===== src/rtl/uart_alu_ctrl.sv =====
// Framed command controller between the UART byte interface and the ALU.
// Collects SYNC/OP/A/B bytes, runs the ALU for one cycle and returns STATUS plus result bytes.
//
// state   | meaning
// IDLE    | waiting for SYNC_BYTE
// OPCODE  | waiting for the opcode byte
// OPER_A  | collecting operand A, LSB first
// OPER_B  | collecting operand B, LSB first
// EXEC    | capturing ALU result and flags
// SEND    | issuing one transmit request
// WAIT_TX | waiting for the transmitter to finish the byte
module uart_alu_ctrl #(
    parameter int             NB_DATA        = 16,
    parameter int             NB_ALU_OP      = 6,
    parameter logic [7:0]     SYNC_BYTE      = 8'hA5,
    parameter int             TIMEOUT_CYCLES = 1_000_000,
    parameter int             NB_TIMEOUT     = 20
) (
    input  logic                 i_clk,
    input  logic                 i_reset,
    input  logic [7:0]           i_rx_data,
    input  logic                 i_rx_done,
    input  logic                 i_tx_done,
    input  logic [NB_DATA-1:0]   i_alu_res,
    input  logic                 i_alu_overflow,
    input  logic                 i_alu_zero,
    output logic                 o_tx_start,
    output logic [7:0]           o_tx_data,
    output logic [NB_ALU_OP-1:0] o_alu_op,
    output logic [NB_DATA-1:0]   o_alu_a,
    output logic [NB_DATA-1:0]   o_alu_b,
    output logic                 o_busy,
    output logic                 o_err
);

    localparam int NBYTES = NB_DATA / 8;
    localparam int NB_IDX = $clog2(NBYTES + 1);
    localparam logic [NB_IDX-1:0]     LAST_BYTE = NB_IDX'(NBYTES - 1);
    localparam logic [NB_IDX-1:0]     LAST_IDX  = NB_IDX'(NBYTES);
    localparam logic [NB_TIMEOUT-1:0] TMO_LAST  = NB_TIMEOUT'(TIMEOUT_CYCLES - 1);

    typedef enum logic [2:0] {
        ST_IDLE,
        ST_OPCODE,
        ST_OPER_A,
        ST_OPER_B,
        ST_EXEC,
        ST_SEND,
        ST_WAIT_TX
    } state_t;

    state_t                  state;
    logic [NB_IDX-1:0]       byte_cnt;
    logic [NB_IDX-1:0]       tx_idx;
    logic [NB_TIMEOUT-1:0]   tmo_cnt;
    logic [NB_DATA-1:0]      res_q;
    logic                    res_ovf;
    logic                    res_zero;
    logic [7:0]              tx_byte;
    logic                    tmo_hit;

    assign tmo_hit = (tmo_cnt == TMO_LAST);

    // Index 0 is the status byte; index n carries result byte n-1.
    always_comb begin
        tx_byte = {6'b0, res_ovf, res_zero};
        for (int i = 0; i < NBYTES; i++) begin
            if (tx_idx == NB_IDX'(i + 1)) tx_byte = res_q[8*i +: 8];
        end
    end

    always_ff @(posedge i_clk or negedge i_reset) begin
        if (!i_reset) begin
            state      <= ST_IDLE;
            byte_cnt   <= '0;
            tx_idx     <= '0;
            tmo_cnt    <= '0;
            res_q      <= '0;
            res_ovf    <= 1'b0;
            res_zero   <= 1'b0;
            o_tx_start <= 1'b0;
            o_tx_data  <= '0;
            o_alu_op   <= '0;
            o_alu_a    <= '0;
            o_alu_b    <= '0;
            o_busy     <= 1'b0;
            o_err      <= 1'b0;
        end else begin
            o_tx_start <= 1'b0;
            o_err      <= 1'b0;
            case (state)
                ST_IDLE: begin
                    if (i_rx_done && i_rx_data == SYNC_BYTE) begin
                        state   <= ST_OPCODE;
                        tmo_cnt <= '0;
                        o_busy  <= 1'b1;
                    end
                end
                ST_OPCODE, ST_OPER_A, ST_OPER_B: begin
                    // An expiring timeout takes priority over a byte arriving in the same cycle.
                    if (tmo_hit) begin
                        state    <= ST_IDLE;
                        byte_cnt <= '0;
                        o_err    <= 1'b1;
                        o_busy   <= 1'b0;
                    end else if (i_rx_done) begin
                        tmo_cnt <= '0;
                        if (state == ST_OPCODE) begin
                            o_alu_op <= i_rx_data[NB_ALU_OP-1:0];
                            byte_cnt <= '0;
                            state    <= ST_OPER_A;
                        end else begin
                            for (int i = 0; i < NBYTES; i++) begin
                                if (byte_cnt == NB_IDX'(i)) begin
                                    if (state == ST_OPER_A) o_alu_a[8*i +: 8] <= i_rx_data;
                                    else                    o_alu_b[8*i +: 8] <= i_rx_data;
                                end
                            end
                            if (byte_cnt == LAST_BYTE) begin
                                byte_cnt <= '0;
                                state    <= (state == ST_OPER_A) ? ST_OPER_B : ST_EXEC;
                            end else begin
                                byte_cnt <= byte_cnt + 1'b1;
                            end
                        end
                    end else begin
                        tmo_cnt <= tmo_cnt + 1'b1;
                    end
                end
                ST_EXEC: begin
                    res_q    <= i_alu_res;
                    res_ovf  <= i_alu_overflow;
                    res_zero <= i_alu_zero;
                    tx_idx   <= '0;
                    state    <= ST_SEND;
                end
                ST_SEND: begin
                    o_tx_data  <= tx_byte;
                    o_tx_start <= 1'b1;
                    state      <= ST_WAIT_TX;
                end
                ST_WAIT_TX: begin
                    if (i_tx_done) begin
                        if (tx_idx == LAST_IDX) begin
                            state  <= ST_IDLE;
                            o_busy <= 1'b0;
                        end else begin
                            tx_idx <= tx_idx + 1'b1;
                            state  <= ST_SEND;
                        end
                    end
                end
                default: begin
                    state  <= ST_IDLE;
                    o_busy <= 1'b0;
                end
            endcase
        end
    end

endmodule


===== config.mk =====
export PLATFORM = ihp-sg13g2
export DESIGN_NAME = uart_alu_ctrl
export DESIGN_NICKNAME = d
export VERILOG_FILES = /design/src/rtl/uart_alu_ctrl.sv
export SDC_FILE = /design/constraint.sdc
export NUM_CORES = 1
export LEC_CHECK = 0
export BUFFER_PORTS_ARGS = -buffer_cell sg13g2_buf_2
export CORE_MARGIN = 20
export CORE_UTILIZATION = 35
export CTS_CLUSTER_DIAMETER = 120
export DETAILED_ROUTE_END_ITERATION = 6
export GPL_ROUTABILITY_DRIVEN = 0
export PLACE_DENSITY_LB_ADDON = 0.3
export SLEW_MARGIN = 20
export SYNTH_ARGS = -nofsm -noshare
export SYNTH_HDL_FRONTEND = slang
export SYNTH_SLANG_ARGS = --single-unit

===== constraint.sdc =====
create_clock -name i_clk -period 2.85 [get_ports i_clk]
set_input_delay 0.1425 -clock i_clk [delete_from_list [all_inputs] [get_ports i_clk]]
set_output_delay 0.1425 -clock i_clk [all_outputs]
set_load 0.02 [all_outputs]

[After elaboration in Yosys (flattened, before gate mapping)]
Index checks and enable logic that the tools add are counted.
Storage, ports and cells
  word-level logic and storage cells: 90
  flip-flop bits (word level): 94
Cells by class
  reduce and logical (&&, ||, !) cells: 18
  bitwise logic cells: 4
  add/sub/neg operators: 3
  equal/unequal tests: 19
  multiplexer cells: 30
Operators with widths (count)
  two-way mux 20 bit: 3
  case mux 20 bit (2 select lines): 1
  two-way mux 3 bit: 8
  AND reduction 6 bit: 4
  adder 20 x 1 -> 20 bit (second input constant): 1
  equality test 20 bit (second input constant): 1
  two-way mux 8 bit: 2
  case mux 3 bit (5 select lines): 1
  two-way mux 2 bit: 6
  inequality test 2 bit (second input constant): 6
  equality test 3 bit (second input constant): 3
  equality test 8 bit (second input constant): 1
  AND reduction 4 bit: 2
  two-way mux 1 bit: 7
  equality test 3 x 2 -> 1 bit (second input constant): 2
  AND reduction 3 bit: 2
  nonzero test 2 bit: 3
  AND reduction 5 bit: 1
  adder 2 x 1 -> 2 bit (second input constant): 2
  equality test 2 x 1 -> 1 bit (second input constant): 2
  inequality test 4 bit (second input constant): 1
  inverter 1 bit: 4
  case mux 1 bit (4 select lines): 1
  case mux 2 bit (2 select lines): 1
  9 further kinds: 9

[Longest topological paths before layout]
Gate-level depths: netlist of the first run.
  word-level depth: 7
  depth in mapped cells: 8
  depth with buffers taken out: 6

[Worst setup path before layout of the first run]
OpenSTA, ideal clock, no wires.
  path type: register to register
  start point: reg tmo_cnt[0]
  end point: reg state[0]
  buffers on the path: 2
  setup slack: 1.417 ns
  data required time: 2.731 ns
  cell stages (with the launch flop): 9
  data arrival time: 1.314 ns
  path through: dfrbpq_1 -> and3_2 -> and4_1 -> buf_8 -> nand4_1 -> buf_4 -> a21o_1 -> a221oi_1 -> nand2b_1
On the way
  cells in the longest elaborated chain, start to end: 3
  elaborated cells between the ends (all ways): 6
  those cells by class: eq/ne (3); mux (2); reduce/logical (1)
Ends and longest elaborated chain
  from (decl): line 55  | logic [NB_TIMEOUT-1:0] tmo_cnt;
  from (signal assigned): line 127  | tmo_cnt <= tmo_cnt + 1'b1;
  equality test 20 bit *: line 62  | assign tmo_hit = (tmo_cnt == TMO_LAST);
  inequality test 4 bit (no line) (tied with other cells)
  AND reduction 4 bit (no line) or case mux 3 bit (5 select lines) (tied branches)
  to (signal assigned): line 121  | state <= (state == ST_OPER_A) ? ST_OPER_B : ST_EXEC;
  to (decl): line 52  | state_t state;
Mark *: on every way between the ends. The rest lies on a longest branch, timed or not.
A chain may end at the register's enable or synchronous reset.

[Final worst setup path of the first run]
  start point: reg tmo_cnt[0]
  end point: reg tmo_cnt[2]
On the way
  cells in the longest elaborated chain, start to end: 4
  elaborated cells between the ends (all ways): 7
  those cells by class: add/sub (1); eq/ne (2); mux (3); reduce/logical (1)
Ends and longest elaborated chain
  adder 20 x 1 -> 20 bit: line 127
  two-way mux 20 bit: line 106  | end else if (i_rx_done) begin
  two-way mux 20 bit: line 101  | if (tmo_hit) begin
  case mux 20 bit (2 select lines): line 91  | case (state)
Several ways; a longest one is shown, not always the timed one. The select of a mux whose other input is x is not followed.

==> results of run 1 <==
==> power groups by stage <==
stage                     clock [mW]  combinational (mW)  sequential (mW)
after global placement             0                1.25             2.68
after global routing            1.30                1.37             2.72
after detailed placement           0                1.27             2.69
final                           1.23                1.26             2.67
after CTS                       1.25                1.27             2.68
after floorplan                    0               0.682             2.80
==> worst paths after layout <==
kind | to | slack (ps)
hold reg to reg | o_tx_data[6] | 280
setup reg to reg | tmo_cnt[2] | 1020
max in group asynchronous | res_q[14] | 2050
hold / removal | res_q[1] | 40
setup / recovery | tmo_cnt[2] | 1020
min in group asynchronous | o_alu_b[0] | 80
==> metal layers <==
metal   global-route usage, %  up-vias  routed length, um
Metal2                  12.63     1393               7216
Metal3                  9.511       19               6858
Metal5                      0        -                  0
Metal4                      0        0                 73
Metal1                      -     1621                  -
==> state kept, by name (all words and copies together) (netlist names) <==
register and cells:
o_alu_b 16, o_err 1, res_q 16, o_alu_a 16, byte_cnt 2, res_ovf 1
tmo_cnt 20, tx_idx 2, o_busy 1, o_tx_data 8, res_zero 1, o_alu_op 6
state 3, o_tx_start 1
==> cells in the final DEF, fill, tap and decap left out <==
master / netlist / layout
buf_1: 11 / 30
or2_1: 2 / 2
nand2b_1: 13 / 13
xor2_1: 4 / 4
a21oi_1: 16 / 16
a22oi_1: 10 / 10
a221oi_1: 2 / 2
and4_1: 2 / 2
buf_8: 2 / 1
nor4_1: 5 / 5
a21oi_2: 1 / 1
o21ai_1: 28 / 28
and3_2: 1 / 1
and2_1: 4 / 4
nor2_2: 1 / 1
nand4_1: 10 / 10
buf_16: 0 / 16
nor2b_1: 8 / 8
inv_1: 10 / 12
nand3b_1: 1 / 1
xnor2_1: 8 / 8
nor2_1: 27 / 27
dfrbpq_1: 94 / 94
mux2_1: 58 / 58
nand2_1: 26 / 26
a21o_1: 4 / 4
nor3_1: 5 / 5
buf_2: 2 / 79
nand3_1: 16 / 16
and3_1: 2 / 2
==> cell families (layout without fill, tap and decap cells) <==
family / after synthesis / after routing / synth area share, %
compound gates: 61 / 61 / 7.782
xor+xnor: 12 / 12 / 2.252
buf+inv: 27 / 138 / 2.955
flops: 94 / 94 / 59.52
mux: 58 / 58 / 13.60
simple gates: 123 / 123 / 13.88
==> worst register-to-register path, stage delays in order (launching register included) <==
cell and delay (ps):
dfrbpq_1 240, and3_2 180, and4_1 240, nand4_1 320, buf_1 210, a22oi_1 140, buf_1 190, o21ai_1 120
o21ai_1 60
==> layout make-up <==
cell class / instances / area, um2 / share of cell area [%]
clock buffers: 17 / 749.3 / 8.095
clock inverters: 2 / 10.89 / 0.1176
inverters: 10 / 54.43 / 0.5880
multi-input cells: 254 / 2903 / 31.36
flip-flops and latches: 94 / 4605 / 49.75
repair buffers: 109 / 934.4 / 10.09
==> metrics by stage <==
stage	area, um2	utilization, %	worst slack, ps
final	9257	43.45	1021
after CTS	9257	43.45	1015
after global placement	8497	39.88	1139
after floorplan	7737	-	1417
after detailed placement	8497	39.88	1039
after global routing	9257	43.45	858.3
==> results.ini, run 1 <==
[cts]
holdBufCountCts = 0
cts_setup_buffers = 0
clk_latency_ps = 300
cts_resized = 0
numCtsBuffers = 17
cts.sinks = 94
cts_buffer_depth = 2
path_clk_slew_ps = 30
cts_max_level = 4
cts_tree = built
cts_root_buf = buf_8

[worst_setup_path]
crit_path_cell_trace = and3_2 -> and4_1 -> nand4_1 -> buf_1 -> a22oi_1 -> buf_1 -> o21ai_1 -> o21ai_1
cp_slowest_cell = nand4_1
r2r_cells = 8
start_kind = flop
crit_cells = 8
crit_type = flop to flop
worstPathRequired_ps = 3020
cp.buffers_inverters = 2
cp-end-kind = flop
crit_arrival_ps = 1990
cp-startpoint = tmo_cnt[0]
critical_path.top_delay_family = simple AND/OR/NAND/NOR gates
max_stage_delay_ps = 320
crit_fanout = 8
r2r-start = tmo_cnt[0]

[die]
ios = 79
coreArea_um2 = 21300
die_area_um2 = 35600
die_y_um = 188.7
taps = 0
die_w_um = 188.7
num_rows = 38
start_util_pct = 36.31

[route]
vias_per_cell = 6.241
drt_iter0_drc = 99
num_vias = 3033
totalWireLength_mm = 14.15
dr.pass1.iters = 4
ant_nets = 0
drc = 0
wire_per_inst_um = 29.11

[layout]
antenna_cells = 0
layout.nets = 516
drive_gt1_share_pct = 20.37
final_cells = 486
syn_to_final_growth_pct = 19.65
nFillCells = 1239

[pwr]
net-switching-power_mw = 1.250
power_frac_seq_pct = 51.8
intPower_mw = 3.905
finalPower_mw = 5.155
switching_share_pct = 24.24
vdd_drop_max_v = 0.005849
p_comb_share_pct = 24.4
power_leakage_nw = 818.8
clkPwrFrac_pct = 23.8
cellPowerDensity_nw_per_um2 = 556.9

[synth]
ys_warn_count = 1
synthesis.nets = 405
postSynthCellCount = 375
syn_avg_cell_area_um2 = 20.63
synth_common_cells = dfrbpq_1 (94), mux2_1 (58), o21ai_1 (28), nor2_1 (27), nand2_1 (26)
ys.flop_type = dfrbpq_1
synthTopCellsByArea = dfrbpq_1 (60%), mux2_1 (14%), o21ai_1 (3.3%)
yosysTopAreaCellShare_pct = 59.52
syn_area_um2 = 7737
ys_types = 30
ys_seq_area_share_pct = 59.52
yosysMostFrequentCell = dfrbpq_1
post-synth-top-area-cell = dfrbpq_1
synth-seq-cells = 94

[global_routing]
grt_pass1_wl_mm = 22.28
overflow = 0
grt_max_degree = 17
antenna_found_initial = 0
grt_usage_pct = 5.455
first_global_vias = 3284

[sta]
drv_fanout = 1
finalCritPeriodShare_pct = 64.17
fin_hold_ws_ps = 39.11
period_needed_ps = 1829
fin_tns_setup_ps = 0
max_slew.worst_pin.slew_ps = 542.3
fmax_mhz = 546.8
setup_viol = 0
finalHoldViolCount = 0
rsz0062_at_grt = no
skew_ps = 13.00
drv_slew = 0
relSlewSlack_pct = 78.37

[worst_hold_path]
hold-path-cell-count = 2
min_path_type = input port to flop
min_from = i_alu_res[1]

[run_status]
status = finished, violations left
violations = max-fanout violations

[place]
hpwl_mm = 10.83
place_inst = 467
numPortBuffers = 78

[run]
maxCapViolCount = 0

Note: power is estimated with default switching activity, not from simulation.
==> inputs of run 2 (changes only) <==
clock period = 1.7 ns   (was 2.85 ns; I/O delays follow)
==> run 2 against run 1 <==
Effect of this change:
- the run still ends with max-fanout violations unresolved
- total power up 69%
- sequential power rose by 68%
- sequential share of layout area fell by 2.3 points
- die area did not move
- via count grew 3.5%
- setup slack worse by 900 ps
- maximum frequency is 16% higher
- routed wire length rose by 3.3%
- clock skew shrank 5.3 ps
- critical path type unchanged
==> results.ini, run 2 (synthesis gave the netlist of run 1 again) <==
[cts]
numCtsBuffers = 17  ; unchanged
cts.sinks = 94  ; unchanged
cts_buffer_depth = 2  ; unchanged
cts_max_level = 4  ; unchanged
cts_tree = built  ; unchanged
path_clk_slew_ps = 30  ; about the same
cts_root_buf = buf_8  ; unchanged
clk_latency_ps = 300  ; about the same

[layout]
antenna_cells = 0  ; unchanged
mostFrequentLayoutCells = dfrbpq_1 (94), buf_2 (81), mux2_1 (58)  ; was dfrbpq_1 (94), buf_2 (79), mux2_1 (58)
syn_to_final_growth_pct = 25.33  ; was 19.65%
largest_reg_flops = 20  ; unchanged
largest_register = tmo_cnt  ; unchanged
layout_commonest_cell = dfrbpq_1  ; unchanged
final_area_um2 = 9696  ; was 9257 um2
layout.nets = 547  ; was 516
drive_gt1_share_pct = 20.12  ; was 20.37%

[worst_setup_path]
r2r-end = tmo_cnt[2]  ; unchanged
start_kind = flop  ; unchanged
crit_arrival_ps = 1750  ; was 1990 ps
ff2ff_setup_slack_ps = 120  ; was 1020 ps
crit_fanout = 8  ; unchanged
r2r-start = tmo_cnt[1]  ; was tmo_cnt[0]
cp-end-kind = flop  ; unchanged
crit_type = flop to flop  ; unchanged
worstPathRequired_ps = 1870  ; was 3020 ps
r2r_cells = 8  ; unchanged

[sta]
setup_viol = 0  ; unchanged
finalCritPeriodShare_pct = 93.14  ; was 64.17%
drv_fanout = 1  ; unchanged
setup_slack_ps = 116.6  ; was 1021 ps
rsz0062_at_grt = no  ; unchanged
fin_hold_ws_ps = 20.59  ; was 39.11 ps
max_slew.worst_pin.slew_ps = 310.8  ; was 542.3 ps
period_needed_ps = 1583  ; was 1829 ps
fmax_mhz = 631.5  ; was 546.8 MHz
relSlewSlack_pct = 87.60  ; was 78.37%
fin_tns_setup_ps = 0  ; unchanged
finalHoldViolCount = 0  ; unchanged
drv_slew = 0  ; unchanged
skew_ps = 7.656  ; was 13.00 ps

[global_routing]
grt_pass1_wl_mm = 22.67  ; was 22.28 mm
grt_max_degree = 17  ; unchanged
grt_usage_pct = 5.520  ; was 5.455%
antenna_found_initial = 0  ; unchanged
first_global_vias = 3348  ; was 3284
overflow = 0  ; unchanged

[die]
die_y_um = 188.7  ; unchanged
die_area_um2 = 35600  ; unchanged
coreArea_um2 = 21300  ; unchanged
taps = 0  ; unchanged
ios = 79  ; unchanged
start_util_pct = 36.31  ; unchanged
num_rows = 38  ; unchanged
die_w_um = 188.7  ; unchanged

[route]
drt_iter0_drc = 121  ; was 99
dr.pass1.iters = 4  ; unchanged
num_vias = 3140  ; was 3033
drc = 0  ; unchanged
wire_per_inst_um = 28.26  ; was 29.11 um
ant_nets = 0  ; unchanged
totalWireLength_mm = 14.61  ; was 14.15 mm
vias_per_cell = 6.074  ; was 6.241

[pwr]
vdd_drop_max_v = 0.007632  ; was 0.005849 V
power_leakage_nw = 795.3  ; was 818.8 nW
cellPowerDensity_nw_per_um2 = 899.0  ; was 556.9 nW/um2

[place]
place_worst_setup_slack_ps = 88.66  ; was 1039 ps
numPortBuffers = 78  ; unchanged
placed_area_um2 = 8559  ; was 8497 um2
hpwl_mm = 11.13  ; was 10.83 mm

[run_status]
violations = max-fanout violations  ; unchanged
status = finished, violations left  ; unchanged

[worst_hold_path]
min_path_type = input port to asynchronous set/reset pin  ; was input port to flop

[run]
maxCapViolCount = 0  ; unchanged

## run 2: how the worst max path moves through the flow
stage | start | end | slack [ps] | depth (start not counted)
after floorplan | tmo_cnt[0] | state[0] | 270 | 8
after global placement | tmo_cnt[1] | o_alu_a[6] | 100 | 6
after detailed placement | tmo_cnt[1] | o_alu_a[1] | 90 | 6
after CTS | tmo_cnt[1] | o_alu_a[6] | 80 | 6
after global routing | tmo_cnt[1] | tmo_cnt[4] | 4 | 8
final | tmo_cnt[1] | tmo_cnt[2] | 120 | 8
## run 2: power by group
part | internal [mW] | total (mW) | switching, mW
Clock | 1.41 | 2.06 | 0.652
Sequential | 4.15 | 4.48 | 0.331
Combinational | 1.02 | 2.17 | 1.15
Total | 6.58 | 8.72 | 2.13
## run 2: area by class of cell
cell class / instances / area (um2)
inverter: 10 / 54.43
timing repair buffer: 140 / 1368
clock buffer: 17 / 749.3
fill: 1229 / 11610
multi-input combinational: 254 / 2908
sequential: 94 / 4605
clock inverter: 2 / 10.89
## run 2: per-layer routing
metal / part of all wire (%) / global-route usage, % / up-vias / routed length, um
Metal1: - / - / 1682 / -
Metal2: 52 / 13.17 / 1421 / 7524
Metal3: 47 / 9.328 / 37 / 6915
Metal4: 1.1 / 0 / 0 / 168
Metal5: 0 / 0 / - / 0
## run 2: critical path, cell delays in order, from the launching register on
cell and delay [ps]:
dfrbpq_1 230, and3_2 190, and4_1 180, nand4_1 220
buf_1 160, a22oi_1 120, buf_1 190, o21ai_1 110
o21ai_1 40
## run 2: metrics by stage
step                utilization, %  cells  power [mW]
floorplan                        -    375       5.844
global placement             40.17    475       6.610
detailed placement           40.17    475       6.662
finish                       45.51    517       8.717
global route                 45.51    517       9.102
CTS                          45.12    512       8.778
## run 2: repair_timing
action	in CTS	in global routing
resized for setup	0	1
endpoints found under the setup margin	0	15
setup buffers	0	2
endpoints found under the hold margin	18	6
hold buffers	18	3
==> inputs of run 3 (changes only) <==
CTS_CLUSTER_SIZE = 7   (was not set)
PLACE_DENSITY = 0.58   (was not set)
PLACE_DENSITY_LB_ADDON = not set   (was 0.3)
clock period = 2.05 ns   (was 1.7 ns; I/O delays follow)
==> run 3 against run 2 <==
Effect of this change:
- the run still ends with max-fanout violations unresolved
- via count decreased by 3.0%
- largest cell class unchanged
- critical endpoint is now tmo_cnt[17]
- final area decreased by 2.3%
- clock power decreased by 17%
- final cell count decreased by 3.3%
- utilization decreased by 1.0 points
- sequential share of layout area increased by 1.1 points
- largest power group unchanged
- global-route usage about the same
==> results.ini, run 3 (synthesis gave the netlist of run 1 again) <==
[run_status]
status = finished, violations left  ; unchanged
violations = max-fanout violations  ; unchanged

[worst_setup_path]
ff2ff_setup_slack_ps = 280  ; was 120 ps
worstPathRequired_ps = 2220  ; was 1870 ps
max_stage_delay_ps = 310  ; was 230 ps
crit_type = flop to flop  ; unchanged
cp-end-kind = flop  ; unchanged
crit_arrival_ps = 1940  ; was 1750 ps
crit_fanout = 8  ; unchanged
r2r-start = tmo_cnt[0]  ; was tmo_cnt[1]
crit_path_cell_trace = and3_2 -> and4_1 -> nand4_1 -> buf_1 -> nand3b_1 -> a21oi_1 -> buf_1 -> nor2_1  ; was and3_2 -> and4_1 -> nand4_1 -> buf_1 -> a22oi_1 -> buf_1 -> o21ai_1 -> o21ai_1
cp-startpoint = tmo_cnt[0]  ; was tmo_cnt[1]
start_kind = flop  ; unchanged
crit_top_cell = buf_1
cp_slowest_cell = nand4_1  ; was dfrbpq_1

[global_routing]
gr-usage-metal3_pct = 9.636  ; was 9.328%
antenna_found_initial = 0  ; unchanged
grt_use_metal4_pct = 0  ; unchanged
top_usage_layer = Metal2  ; unchanged
grt_usage_pct = 5.512  ; was 5.520%
first_global_vias = 3310  ; was 3348
grt_max_degree = 17  ; unchanged
overflow = 0  ; unchanged
grt_pass1_wl_mm = 22.43  ; was 22.67 mm
grtUsagemetal2_pct = 12.73  ; was 13.17%

[cts]
cts.sinks = 94  ; unchanged
cts_max_level = 4  ; unchanged
numCtsBuffers = 17  ; unchanged
cts_tree = built  ; unchanged
cts_buffer_depth = 2  ; unchanged
clk_latency_ps = 290  ; was 300 ps
cts_root_buf = buf_8  ; unchanged
path_clk_slew_ps = 30  ; about the same

[route]
totalWireLength_mm = 14.44  ; was 14.61 mm
wire_per_inst_um = 28.88  ; was 28.26 um
ant_nets = 0  ; unchanged
drc = 0  ; unchanged
drt_iter0_drc = 95  ; was 121
vias_per_cell = 6.090  ; was 6.074
dr.pass1.iters = 4  ; unchanged
num_vias = 3045  ; was 3140

[worst_hold_path]
min_from = i_alu_res[3]
min_path_type = input port to flop  ; was input port to asynchronous set/reset pin

[die]
num_rows = 38  ; unchanged
ios = 79  ; unchanged
die_y_um = 188.7  ; unchanged
die_area_um2 = 35600  ; unchanged
coreArea_um2 = 21300  ; unchanged
taps = 0  ; unchanged
die_w_um = 188.7  ; unchanged
start_util_pct = 36.31  ; unchanged

[run]
maxCapViolCount = 0  ; unchanged

[place]
hpwl_mm = 11.11  ; was 11.13 mm
numPortBuffers = 78  ; unchanged

[sta]
drv_slew = 0  ; unchanged
drv_fanout = 1  ; unchanged
setup_viol = 0  ; unchanged
skew_ps = 3.590  ; was 7.656 ps
fin_tns_setup_ps = 0  ; unchanged
max_slew.worst_pin.slew_ps = 515.0  ; was 310.8 ps
relSlewSlack_pct = 79.46  ; was 87.60%
rsz0062_at_grt = no  ; unchanged
finalHoldViolCount = 0  ; unchanged
finalCritPeriodShare_pct = 86.23  ; was 93.14%
fin_hold_ws_ps = 12.68  ; was 20.59 ps
fmax_mhz = 565.7  ; was 631.5 MHz
period_needed_ps = 1768  ; was 1583 ps

[layout]
layout_commonest_cell = dfrbpq_1  ; unchanged
layout.nets = 530  ; was 547
largest_reg_flops = 20  ; unchanged
antenna_cells = 0  ; unchanged
mostFrequentLayoutCells = dfrbpq_1 (94), buf_2 (79), mux2_1 (58)  ; was dfrbpq_1 (94), buf_2 (81), mux2_1 (58)
largest_register = tmo_cnt  ; unchanged
multiInputGateArea_um2 = 2903  ; was 2908 um2
nFillCells = 1240  ; was 1229
drive_gt1_share_pct = 19.80  ; was 20.12%
syn_to_final_growth_pct = 22.49  ; was 25.33%
seqCellArea_um2 = 4605  ; unchanged

[pwr]
power_leakage_nw = 805.1  ; was 795.3 nW
finalPower_mw = 7.188  ; was 8.717 mW
vdd_drop_max_v = 0.009318  ; was 0.007632 V
cellPowerDensity_nw_per_um2 = 758.5  ; was 899.0 nW/um2

## run 3: changes by cell type in the layout (fill, tap and decap cells not counted), sizes merged
cell,delta
buf,-9
dlygate4sd3,-8
## run 3: cell type report
type / count / area share (%)
multi-input cells: 254 / 30.63
clock inverters: 2 / 0.1149
flip-flops and latches: 94 / 48.59
repair buffers: 123 / 12.18
inverters: 10 / 0.5744
clock buffers: 17 / 7.907
## run 3: metrics by stage
stage / utilization [%] / std cells / cell area [um2] / setup slack (ps)
floorplan: - / 375 / 7737 / 616.7
global placement: 39.92 / 468 / 8504 / 356.9
detailed placement: 39.92 / 468 / 8504 / 295.7
CTS: 44.25 / 497 / 9428 / 282.9
global route: 44.48 / 500 / 9477 / 105.6
finish: 44.48 / 500 / 9477 / 282.3
## run 3: layer usage
layer   part of all wire, %  vias to the layer above  routed length, um
Metal5                    0                        -                  0
Metal4                 0.57                        0                 82
Metal3                   48                       18               6980
Metal2                   51                     1380               7379
Metal1                    -                     1647                  -
## run 3: critical path, delay by kind of cell (launching register included)
kind	cells	cell delay (ps)
AOI/OAI and AO/OA	1	120
buffers and inverters	2	400
DFF	1	240
and+or+nand+nor	5	890
## run 3: repair_timing
action                                 in CTS  in global routing
resized for setup                           0                  0
endpoints found under the hold margin      10                  3
hold buffers                               10                  3
setup buffers                               0                  0
## run 3: final timing paths
check,end,cells past startpoint
max,tmo_cnt[17],8
min,res_q[3],2
max reg2reg,tmo_cnt[17],8
min reg2reg,o_tx_data[3],2
max in group asynchronous,tmo_cnt[14],4
min in group asynchronous,o_alu_a[8],1
## run 3: report_power, final
part           switching (mW)  internal, mW  total, mW
Clock                   0.536          1.17       1.71
Combinational           0.934         0.829       1.76
Sequential              0.275          3.44       3.72
